`src/rtl/lcd_char_ctrl.sv`:
```
// lcd_char_ctrl: HD44780 character LCD write controller with autonomous power-up init.
// Each byte is strobed with setup/pulse/hold timing, then the LCD execution time is waited out.
module lcd_char_ctrl #(
    parameter int POWERUP_CYC = 750000,
    parameter int SETUP_CYC   = 2,
    parameter int PULSE_CYC   = 12,
    parameter int HOLD_CYC    = 2,
    parameter int CMD_CYC     = 2000,
    parameter int CLEAR_CYC   = 82000
) (
    input  logic       CLOCK_50,
    input  logic       RESET_N,
    input  logic       wr_valid,
    output logic       wr_ready,
    input  logic       wr_rs,
    input  logic [7:0] wr_data,
    output logic       init_done,
    output logic [7:0] LCD_DATA,
    output logic       LCD_RW,
    output logic       LCD_RS,
    output logic       LCD_EN,
    output logic       LCD_ON,
    output logic       LCD_BLON
);
    function automatic int max2(input int a, input int b);
        return (a > b) ? a : b;
    endfunction

    localparam int MAXC = max2(max2(max2(POWERUP_CYC, SETUP_CYC), max2(PULSE_CYC, HOLD_CYC)),
                               max2(CMD_CYC, CLEAR_CYC));
    localparam int CW = $clog2(MAXC) + 1;

    typedef enum logic [2:0] {PWRUP, LOAD, SETUP, PULSE, HOLD, WAIT, IDLE} state_t;

    state_t          r_state;
    logic [CW-1:0]   r_cnt;
    logic [1:0]      r_idx;
    logic [7:0]      r_data;
    logic            r_rs;
    logic            r_en;
    logic            r_on;
    logic            r_ready;
    logic            r_init;
    logic [CW-1:0]   w_lim;
    logic            w_done;
    logic            w_clear;
    logic [1:0]      w_nidx;
    logic [7:0]      w_rom;

    assign w_clear = !r_rs && (r_data[7:2] == 6'd0) && (r_data[1:0] != 2'd0);
    assign w_nidx  = r_idx + 2'd1;
    assign w_rom   = (w_nidx == 2'd1) ? 8'h0C : (w_nidx == 2'd2) ? 8'h01 : 8'h06;

    always_comb begin
        w_lim = '0;
        case (r_state)
            PWRUP:   w_lim = CW'(POWERUP_CYC - 1);
            SETUP:   w_lim = CW'(SETUP_CYC - 1);
            PULSE:   w_lim = CW'(PULSE_CYC - 1);
            HOLD:    w_lim = CW'(HOLD_CYC - 1);
            WAIT:    w_lim = w_clear ? CW'(CLEAR_CYC - 1) : CW'(CMD_CYC - 1);
            default: w_lim = '0;
        endcase
    end

    assign w_done = (r_cnt == w_lim);

    // LOAD counts as the first setup cycle, so init writes and user writes share timing
    always_ff @(posedge CLOCK_50 or negedge RESET_N) begin
        if (!RESET_N) begin
            r_state <= PWRUP;
            r_cnt   <= '0;
            r_idx   <= '0;
            r_data  <= '0;
            r_rs    <= 1'b0;
            r_en    <= 1'b0;
            r_on    <= 1'b0;
            r_ready <= 1'b0;
            r_init  <= 1'b0;
        end else begin
            r_on  <= 1'b1;
            r_cnt <= r_cnt + CW'(1);
            case (r_state)
                PWRUP: if (w_done) begin
                    r_state <= LOAD;
                    r_cnt   <= '0;
                    r_idx   <= '0;
                    r_rs    <= 1'b0;
                    r_data  <= 8'h38;
                end
                LOAD: begin
                    r_state <= (SETUP_CYC > 1) ? SETUP : PULSE;
                    r_cnt   <= CW'(SETUP_CYC > 1);
                    r_en    <= (SETUP_CYC == 1);
                end
                SETUP: if (w_done) begin
                    r_state <= PULSE;
                    r_cnt   <= '0;
                    r_en    <= 1'b1;
                end
                PULSE: if (w_done) begin
                    r_state <= HOLD;
                    r_cnt   <= '0;
                    r_en    <= 1'b0;
                end
                HOLD: if (w_done) begin
                    r_state <= WAIT;
                    r_cnt   <= '0;
                end
                WAIT: if (w_done) begin
                    r_cnt <= '0;
                    if (r_init || r_idx == 2'd3) begin
                        r_state <= IDLE;
                        r_ready <= 1'b1;
                        r_init  <= 1'b1;
                    end else begin
                        r_state <= LOAD;
                        r_idx   <= w_nidx;
                        r_rs    <= 1'b0;
                        r_data  <= w_rom;
                    end
                end
                IDLE: begin
                    r_cnt <= '0;
                    if (wr_valid && r_ready) begin
                        r_state <= SETUP;
                        r_rs    <= wr_rs;
                        r_data  <= wr_data;
                        r_ready <= 1'b0;
                    end
                end
                default: r_state <= PWRUP;
            endcase
        end
    end

    assign wr_ready  = r_ready;
    assign init_done = r_init;
    assign LCD_DATA  = r_data;
    assign LCD_RS    = r_rs;
    assign LCD_EN    = r_en;
    assign LCD_RW    = 1'b0;
    assign LCD_ON    = r_on;
    assign LCD_BLON  = r_on;
endmodule

```
`config.mk`:
```
export PLATFORM = ihp-sg13g2
export DESIGN_NAME = lcd_char_ctrl
export DESIGN_NICKNAME = d
export VERILOG_FILES = /design/src/rtl/lcd_char_ctrl.sv
export SDC_FILE = /design/constraint.sdc
export NUM_CORES = 1
export LEC_CHECK = 0
export ABC_AREA = 0
export BUFFER_PORTS_ARGS = -buffer_cell sg13g2_buf_2
export CAP_MARGIN = 20
export CORE_ASPECT_RATIO = 0.75
export CORE_MARGIN = 18
export CORE_UTILIZATION = 50
export CTS_CLUSTER_DIAMETER = 100
export DETAILED_ROUTE_END_ITERATION = 8
export GPL_TIMING_DRIVEN = 0
export PLACE_DENSITY = 0.76
export SETUP_SLACK_MARGIN = 0.4
export SLEW_MARGIN = 10
export SYNTH_ARGS = -nofsm -noshare
export SYNTH_HDL_FRONTEND = slang
export SYNTH_SLANG_ARGS = --single-unit
```
`constraint.sdc`:
```
create_clock -name CLOCK_50 -period 1.4 [get_ports CLOCK_50]
set_input_delay 0.28 -clock CLOCK_50 [delete_from_list [all_inputs] [get_ports CLOCK_50]]
set_output_delay 0.28 -clock CLOCK_50 [all_outputs]
set_load 0.05 [all_outputs]
```
==> results of run 1 <==
[tightest hold or removal path: stages]
cell and delay, ps:
buf_2 60, nand2_1 30, o21ai_1 40
[metal layers]
layer	vias up	share of wire, %
Metal5	-	0
Metal4	0	3.9
Metal3	61	44
Metal2	945	52
Metal1	1039	-
[cell type report]
type                    count  area (µm²)
plain buffers              13         189
clock buffers              15         174
clock inverters             1        5.44
fillers                   366        2540
inverters                   6        32.7
multi-input cells         182        2040
flip-flops and latches     39        1930
tie cells                   2        14.5
repair buffers             73         875
[cells in the final DEF, fill, tap and decap left out, drive strengths merged]
master / netlist / routed
a21o: 3 / 3
a21oi: 4 / 4
a221oi: 2 / 2
a22oi: 6 / 6
and2: 7 / 7
and3: 3 / 3
and4: 3 / 3
buf: 13 / 101
dfrbpq: 39 / 39
inv: 6 / 7
mux2: 9 / 9
nand2: 19 / 19
nand2b: 8 / 8
nand3: 11 / 11
nand3b: 2 / 2
nand4: 6 / 6
nor2: 32 / 32
nor2b: 8 / 8
nor3: 7 / 7
nor4: 6 / 6
o21ai: 15 / 15
or3: 7 / 7
or4: 3 / 3
tiehi: 1 / 1
tielo: 1 / 1
xnor2: 11 / 11
xor2: 10 / 10
[synthesized netlist by cell type, drive strengths merged, types with 3 or more instances]
library cell | number | area share [%]
dfrbpq | 39 | 47
nor2 | 32 | 6.6
nand2 | 19 | 3.4
o21ai | 15 | 3.4
buf | 13 | 3.5
nand3 | 11 | 2.5
xnor2 | 11 | 3.9
xor2 | 10 | 3.6
mux2 | 9 | 4.0
nand2b | 8 | 1.8
nor2b | 8 | 1.8
and2 | 7 | 1.6
nor3 | 7 | 1.6
or3 | 7 | 2.2
a22oi | 6 | 1.6
inv | 6 | 0.81
nand4 | 6 | 1.6
nor4 | 6 | 2.2
a21oi | 4 | 0.90
a21o | 3 | 0.94
and3 | 3 | 0.94
and4 | 3 | 1.1
or4 | 3 | 1.1
[how the worst max path moves through the flow]
stage	endpoint	slack (ps)	depth (start not counted)
floorplan	LCD_DATA[0]$_DFFE_PN0P_	-130	8
global placement	r_cnt[8]$_DFF_PN0_	-370	9
detailed placement	r_cnt[8]$_DFF_PN0_	-760	11
CTS	LCD_DATA[1]$_DFFE_PN0P_	-230	11
global route	r_state[0]$_DFFE_PN0P_	-500	14
finish	r_state[0]$_DFFE_PN0P_	-380	13
[flip-flops by register name (all words and copies together), names as in the netlist]
signal,flops
LCD_RS,1
init_done,1
wr_ready,1
r_idx,2
r_state,3
r_cnt,21
LCD_DATA,8
LCD_BLON,1
LCD_EN,1
[per-stage QoR]
step,std cells,hold slack [ps],cell area (µm²),TNS [ps]
4_1_cts,321,198,5100,-5640
3_5_place_dp,282,295,4420,-18460
5_1_grt,331,185,5260,-14390
2_1_floorplan,242,306,4090,-2100
6_report,331,209,5260,-10710
3_3_place_gp,267,293,4310,-9780
[logic make-up (layout without fill, tap and decap cells)]
logic type                count (synthesis)  count (layout)  share of synthesized area, %
xor gates and xnor gates                 21              21                          7.53
DFF                                      39              39                          47.2
AOI/OAI and AO/OA                        30              30                          7.53
muxes                                     9               9                          4.04
and+or+nand+nor                         122             122                          29.0
buffers and inverters                    19             108                          4.35
other                                     2               2                         0.359
[power groups by stage]
stage	registers (mW)	clock network [mW]	logic [mW]
6_report	1.48	0.544	0.0400
5_1_grt	1.48	0.599	0.0432
4_1_cts	1.48	0.554	0.0399
3_5_place_dp	1.49	0	0.0399
3_3_place_gp	1.49	0	0.0353
2_1_floorplan	1.50	0	0.00621
[what timing repair did]
| item | in CTS | in global routing |
|---|---|---|
| gates resized for setup | 46 | 14 |
| pin swaps | 18 | 12 |
| setup buffers | 23 | 10 |
| setup endpoints to repair | 37 | 37 |
==> results.ini, run 1 <==
[global_routing]
grt_usage_pct = 7.56
grt_pass1_vias = 2103
grt_util_metal3_pct = 12.5
grt_pass1_wl_mm = 13.4
metal2_usage_pct = 18.5
gr-total-overflow = 0
top_usage_layer = Metal2
metal4_usage_pct = 0.0921
grt_max_degree = 9
antenna_found_initial = 0

[floorplanning]
row_count = 20
initial_core_util_pct = 51.9
die_w_um = 140
tap_cells = 0
io_pins = 27
core_area_um2 = 7800
die_h_um = 114
dieArea_um2 = 15900

[route]
wl_metal2_mm = 4.56
routedWlPerCell_um = 26.3
vias_per_cell = 6.18
wl_metal3_mm = 3.82
finalWirelength_mm = 8.72
drt_iter0_markers = 104
num_vias = 2045
ant_nets = 0
wl_metal4_um = 336
firstDrtPassIters = 4
drcViolationCount = 0

[cells_and_area]
fin_util_pct = 67.4
drive_gt1_share_pct = 31.4
final_net_count = 338
n_antenna_cell = 0
syn2layout_area_growth_pct = 30.0

[cts]
clkLatencyLatePin_ps = 230
tritoncts = built
cts_inserted_buffers = 9
cts_sinks = 39
cts_buffer_depth = 2
cts.htree.levels = 3
cts_root_buf = buf_4
cts.clk_slew.worst_paths_ps = 50
hold_buffers = 0

[outcome]
status = finished, violations left
violations = setup timing

[placement]
place_ws_ps = -760
gp_congestion = 0.455
dpl.hpwl_mm = 5.75
port-buffer-count = 25

[critical_path]
r2r_end = r_state[0]$_DFFE_PN0P_
cp_max_fo = 4
start_kind = flip-flop
cp-end-kind = flip-flop
crit_arrival_ps = 1850
critPathTopFamily = simple AND/OR/NAND/NOR gates
r2r_setup_slack_ps = -380
crit_path_cell_trace = nand3b_1 > buf_4 > buf_8 > nor4_2 > o21ai_1 > a221oi_1 > nand3_1 > buf_4 > buf_8 > buf_4 > buf_8 > nor2b_1 > nor4_1
criticalPathCategory = flip-flop to flip-flop
startpoint = r_state[2]$_DFFE_PN0P_
cp_num_buf_inv = 6
max_stage_delay_ps = 210
r2r-start = r_state[2]$_DFFE_PN0P_
cp_slowest_cell = dfrbpq_2
required_ps = 1480
reg2regPathDepth = 13

[logic_synthesis]
yosys_warnings = 1
synthCells = 242
synth_cell_type_count = 34
synth_area_per_cell_um2 = 16.7
syn_nets = 254
syn_area_um2 = 4050
ys_seq_elements = 39
synth_flop_cell = dfrbpq_1
yosysSeqAreaShare_pct = 47.2

[power_and_ir_drop]
combinationalPowerShare_pct = 1.9
p_seq_share_pct = 71.7
p_sw_share_pct = 13.9
power_frac_clock_pct = 26.4
p_int_mw = 1.78
cellLeakagePower_nw = 197
p_switching_uw = 286
power.total_mw = 2.06
p_per_area_nw_per_um2 = 392
ir_drop_uv = 3260

[timing]
timing.slew.headroom_pct = 89.7
fin_crit_sh_pct = 127
fmax_ghz = 0.563
rsz0062_at_grt = yes
worstMarginPinSlew_ps = 258
hold_viol_final = 0
finClkSkew_ps = 6.64
finalMaxSlewViolations = 0
fanout_violations = 0
setup_viol = 33
min_period_ps = 1780
setup_slack_ps = -378

[min_path]
hold_class = input port to flip-flop
holdPathStages = 3
min_from = wr_data[7]
hold_end = LCD_DATA[7]$_DFFE_PN0P_

[job]
max-cap-violations = 0

No activity file was read; power rests on OpenSTA's default activity.
==> run 2, diff against run 1 <==
--- a/config.mk
+++ b/config.mk
@@ -11,6 +11,7 @@
 export CORE_ASPECT_RATIO = 0.75
 export CORE_MARGIN = 18
 export CORE_UTILIZATION = 50
+export CTS_BUF_LIST = sg13g2_buf_8
 export CTS_CLUSTER_DIAMETER = 100
 export DETAILED_ROUTE_END_ITERATION = 8
 export GPL_TIMING_DRIVEN = 0
==> run 2 against run 1 <==
Against the previous run:
- largest cell class unchanged
- non-clock buffer count is the same
- core utilization grew 1.5 points
- critical endpoint is now r_idx[1]$_DFFE_PN0P_
- sequential share of layout area fell by 0.83 points
- wire length hardly changed
- critical path type unchanged
- the run still ends with setup timing unresolved
- largest power group unchanged
- sequential power hardly changed
- sequential cell count unchanged
==> results.ini, run 2 (synthesis gave the netlist of run 1 again) <==
[outcome]
status = finished, violations left
violations = setup timing

[critical_path]
cp_max_fo = 6  ; +2
crit_arrival_ps = 1800  ; -50 ps
required_ps = 1450  ; -30 ps
reg2regPathDepth = 12  ; -1
criticalPathCategory = flip-flop to flip-flop
cp-end-kind = flip-flop
start_kind = flip-flop

[route]
firstDrtPassIters = 4  ; unchanged
ant_nets = 0  ; unchanged
drt_iter0_markers = 157  ; +51%
finalWirelength_mm = 8.72  ; about the same
num_vias = 2049  ; +0.20%
vias_per_cell = 6.19  ; +0.20%
routedWlPerCell_um = 26.3  ; about the same
drcViolationCount = 0  ; unchanged

[cells_and_area]
stdcell_count = 331  ; unchanged
top_register = r_cnt
final_cell_mix = buf_1, buf_2, dfrbpq_1, buf_8
final_net_count = 338  ; unchanged
largest_reg_flops = 21  ; unchanged
layout_commonest_cell = buf_1
n_antenna_cell = 0  ; unchanged
syn2layout_area_growth_pct = 32.8
drive_gt1_share_pct = 32.6  ; +1.2 points

[timing]
hold_viol_final = 0  ; unchanged
finalMaxSlewViolations = 0  ; unchanged
whs_ps = 266  ; +57.0 ps
setup_slack_ps = -349  ; +28.5 ps
finClkSkew_ps = 3.35  ; -3.28 ps
fmax_ghz = 0.572  ; +1.6%
rsz0062_at_grt = yes
min_period_ps = 1750  ; -28.5 ps
fanout_violations = 0  ; unchanged
timing.slew.headroom_pct = 88.1  ; -1.6 points
worstMarginPinSlew_ps = 299  ; +41.0 ps
fin_crit_sh_pct = 125  ; -2.0 points
setup_viol = 33  ; unchanged

[cts]
cts_root_buf = buf_8
cts_sinks = 39  ; unchanged
cts_inserted_buffers = 9  ; unchanged
clkLatencyLatePin_ps = 170  ; -60 ps
cts.htree.levels = 3  ; unchanged
hold_buffers = 0  ; unchanged
cts.clk_slew.worst_paths_ps = 30  ; -20 ps
tritoncts = built
cts_buffer_depth = 2  ; unchanged

[floorplanning]
die_h_um = 114  ; unchanged
initial_core_util_pct = 51.9  ; unchanged
tap_cells = 0  ; unchanged
dieArea_um2 = 15900  ; unchanged
die_w_um = 140  ; unchanged
core_area_um2 = 7800  ; unchanged
row_count = 20  ; unchanged
io_pins = 27  ; unchanged

[placement]
gp_congestion = 0.455  ; unchanged
port-buffer-count = 25  ; unchanged
dp.cells = 282  ; unchanged
dpl.hpwl_mm = 5.75  ; unchanged

[global_routing]
grt_usage_pct = 7.80  ; +0.24 points
grt_pass1_wl_mm = 13.7  ; +2.4%
gr-total-overflow = 0  ; unchanged
antenna_found_initial = 0  ; unchanged
grt_pass1_vias = 2101  ; -0.095%
grt_max_degree = 9  ; unchanged

[min_path]
hold_class = input port to flip-flop
holdPathStages = 3  ; unchanged

[power_and_ir_drop]
power.total_mw = 2.32  ; +12%
ir_drop_uv = 3870  ; +19%
p_per_area_nw_per_um2 = 432  ; +10%
cellLeakagePower_nw = 194  ; -1.5%

[job]
max-cap-violations = 0  ; unchanged

run 2: cell type report:
cell class,count,area (µm²)
multi-input cells,182,2050
repair buffers,73,914
tie cells,2,14.5
inverters,6,32.7
plain buffers,13,180
clock buffers,9,212
clock inverters,7,38.1
fillers,361,2430
flip-flops and latches,39,1930
run 2: repair_timing:
item | 4_1_cts | 5_1_grt
gates resized for setup | 50 | 16
setup buffers | 24 | 9
pin swaps | 22 | 18
setup endpoints to repair | 37 | 37
run 2: worst paths after layout:
kind | start | endpoint | slack (ps)
min in group asynchronous | RESET_N | r_cnt[8]$_DFF_PN0_ | 460
max in group asynchronous | RESET_N | LCD_BLON$_DFF_PN0_ | 580
max | r_state[2]$_DFFE_PN0P_ | r_idx[1]$_DFFE_PN0P_ | -350
min reg2reg | init_done$_DFFE_PN0P_ | init_done$_DFFE_PN0P_ | 310
min | wr_data[7] | LCD_DATA[7]$_DFFE_PN0P_ | 270
max reg2reg | r_state[2]$_DFFE_PN0P_ | r_idx[1]$_DFFE_PN0P_ | -350
run 2: stage by stage:
step | util [%] | setup TNS (ps) | setup slack (ps) | cell area [µm²]
final | 68.9 | -9900 | -349 | 5370
after global routing | 68.9 | -12400 | -423 | 5370
after CTS | 67.1 | -5740 | -230 | 5230
after detailed placement | 56.7 | -18460 | -760 | 4420
after global placement | 55.3 | -9780 | -370 | 4310
after floorplan | - | -2100 | -128 | 4090
run 2: critical path: stages, from the launching register on:
cell and delay (ps):
dfrbpq_2 210, nand3b_1 110, buf_4 100, buf_8 70
nor4_2 170, o21ai_1 110, a221oi_1 210, nand3_1 130
buf_4 110, buf_8 80, buf_16 80, or3_1 130
a21o_1 120
run 2: per-layer routing:
layer,GRT usage (%),wire length [µm],vias up
Metal1,-,-,1041
Metal3,12.4,3750,69
Metal4,0.0614,329,0
Metal2,19.8,4640,939
Metal5,0,0,-
run 2: where the power goes:
part / internal, mW / switching, mW
combinational: 0.0125 / 0.0271
sequential: 1.48 / 0.000300
clock: 0.487 / 0.310
total: 1.98 / 0.337
==> run 3, diff against run 2 <==
--- a/config.mk
+++ b/config.mk
@@ -9,7 +9,7 @@
 export BUFFER_PORTS_ARGS = -buffer_cell sg13g2_buf_2
 export CAP_MARGIN = 20
 export CORE_ASPECT_RATIO = 0.75
-export CORE_MARGIN = 18
+export CORE_MARGIN = 20
 export CORE_UTILIZATION = 50
 export CTS_BUF_LIST = sg13g2_buf_8
 export CTS_CLUSTER_DIAMETER = 100
==> run 3 against run 2 <==
Against the previous run:
- the run still ends with setup timing unresolved
- clock power about the same
- setup slack worse by 100 ps
- global-route usage down 0.57 points
- clock-buffer cell count unchanged
- critical path type unchanged
==> results.ini, run 3 (synthesis gave the netlist of run 1 again) <==
[floorplanning]
dieArea_um2 = 17000  ; +6.5%
io_pins = 27  ; unchanged
row_count = 19  ; -5.0%
core_area_um2 = 7450  ; -4.6%
initial_core_util_pct = 54.3  ; +2.5 points
tap_cells = 0  ; unchanged
die_h_um = 118  ; +3.5%
die_w_um = 144  ; +2.9%

[power_and_ir_drop]
ir_drop_uv = 4340  ; +12%
p_per_area_nw_per_um2 = 439  ; +1.8%
cellLeakagePower_nw = 173  ; -11%

[global_routing]
grt_util_metal3_pct = 12.6  ; +0.14 points
grt_pass1_vias = 2097  ; -0.19%
grt_pass1_wl_mm = 13.5  ; -1.6%
metal4_usage_pct = 0  ; -0.061 points
metal2_usage_pct = 16.7  ; -3.0 points
top_usage_layer = Metal2
grt_max_degree = 9  ; unchanged
antenna_found_initial = 0  ; unchanged
gr-total-overflow = 0  ; unchanged
grt_usage_pct = 7.23  ; -0.57 points

[cells_and_area]
syn2layout_area_growth_pct = 30.4
n_antenna_cell = 0  ; unchanged
multi_input_area_um2 = 2020  ; -1.6%
fillers = 346  ; -4.2%
fin_util_pct = 70.9  ; +2.0 points
final_net_count = 341  ; +0.89%
layout_commonest_cell = buf_2
ff_latch_area_um2 = 1930  ; about the same
drive_gt1_share_pct = 32.0  ; -0.59 points
largest_reg_flops = 21  ; unchanged
final_cell_mix = buf_2, buf_1, dfrbpq_1, buf_8, nand2_1
top_register = r_cnt

[timing]
fanout_violations = 0  ; unchanged
setup_slack_ps = -449  ; -99.9 ps
hold_viol_final = 0  ; unchanged
worstMarginPinSlew_ps = 256  ; -42.6 ps
setup_viol = 33  ; unchanged
timing.slew.headroom_pct = 89.8  ; +1.7 points
fmax_ghz = 0.541  ; -5.4%
whs_ps = 271  ; +4.80 ps
fin_crit_sh_pct = 132  ; +7.1 points
finClkSkew_ps = 3.17  ; -0.178 ps
min_period_ps = 1850  ; +99.9 ps
finalMaxSlewViolations = 0  ; unchanged
rsz0062_at_grt = yes

[placement]
gp_congestion = 0.477  ; +4.7%
dpl.hpwl_mm = 5.91  ; +2.7%
port-buffer-count = 25  ; unchanged

[cts]
cts.clk_slew.worst_paths_ps = 30  ; about the same
hold_buffers = 0  ; unchanged
cts_inserted_buffers = 9  ; unchanged
cts_sinks = 39  ; unchanged
cts_buffer_depth = 2  ; unchanged
clkLatencyLatePin_ps = 170  ; about the same
tritoncts = built
cts_root_buf = buf_8
cts.htree.levels = 3  ; unchanged

[route]
routedWlPerCell_um = 26.0  ; -1.4%
drcViolationCount = 0  ; unchanged
num_vias = 2060  ; +0.54%
vias_per_cell = 6.17  ; -0.37%
finalWirelength_mm = 8.68  ; -0.46%
firstDrtPassIters = 4  ; unchanged
ant_nets = 0  ; unchanged
drt_iter0_markers = 125  ; -20%

[job]
max-cap-violations = 0  ; unchanged

[critical_path]
crit_arrival_ps = 1900  ; +100 ps
cp-end-kind = flip-flop
cp_max_fo = 8  ; +2
criticalPathCategory = flip-flop to flip-flop
required_ps = 1460  ; about the same
start_kind = flip-flop

[outcome]
status = finished, violations left
violations = setup timing

[min_path]
hold_class = input port to flip-flop

run 3: changes by cell type in the layout (fill, tap and decap cells not counted), moves of 2 or more:
cell / delta
buf_8: -4
buf_2: +9
a21oi_1: +2
a21oi_2: -2
run 3: path summary, 6_finish.rpt:
check	slack (ps)	start	cells past startpoint	end
setup reg to reg	-450	r_state[2]$_DFFE_PN0P_	11	LCD_DATA[2]$_DFFE_PN0P_
hold reg to reg	310	init_done$_DFFE_PN0P_	1	init_done$_DFFE_PN0P_
setup / recovery	-450	r_state[2]$_DFFE_PN0P_	11	LCD_DATA[2]$_DFFE_PN0P_
max in group asynchronous	510	RESET_N	4	r_cnt[11]$_DFF_PN0_
hold / removal	270	wr_rs	3	LCD_RS$_DFFE_PN0P_
min in group asynchronous	310	RESET_N	1	r_state[0]$_DFFE_PN0P_
run 3: routing by layer:
metal   routed length (µm)  part of all wire [%]
Metal4                 365                   4.2
Metal2                4290                    49
Metal3                4020                    46
Metal5                   0                     0
run 3: stage by stage:
step                      instances  TNS, ps  worst slack, ps  cell area (µm²)  power [mW]
after detailed placement        282   -17100             -734             4420        1.53
after global routing            334   -14050             -498             5280        2.37
final                           334   -12250             -449             5280        2.32
after floorplan                 242    -2100             -128             4090        1.50
after CTS                       330    -6430             -248             5200        2.32
after global placement          267    -9830             -369             4310        1.53
run 3: worst max-delay path, cell delays in order (launching register included):
cell and delay, ps:
dfrbpq_2 200, buf_4 80, buf_2 130, nand2b_1 120, o21ai_1 120, nand4_1 170
a22oi_1 150, nand3_1 190, buf_2 130, o21ai_1 120, buf_4 160, mux2_1 170
run 3: report_power, final:
group	switching, mW	internal, mW
logic	0.0277	0.0132
registers	0.000298	1.48
clock network	0.307	0.486
total	0.335	1.98
run 3: timing repair:
item / in CTS / in global routing
setup buffers: 32 / 4
gates resized for setup: 45 / 12
endpoints found under the setup margin: 45 / 45
gates cloned: 0 / 0
pin swaps: 21 / 8
run 3: final cells by class:
| cell class | count | share of cell area (%) |
|---|---|---|
| Buffer | 13 | 3.40 |
| Clock buffer | 9 | 4.02 |
| Clock inverter | 7 | 0.722 |
| Inverter | 6 | 0.619 |
| Multi-Input combinational cell | 182 | 38.3 |
| Sequential cell | 39 | 36.6 |
| Tie cell | 2 | 0.275 |
| Timing Repair Buffer | 76 | 16.1 |
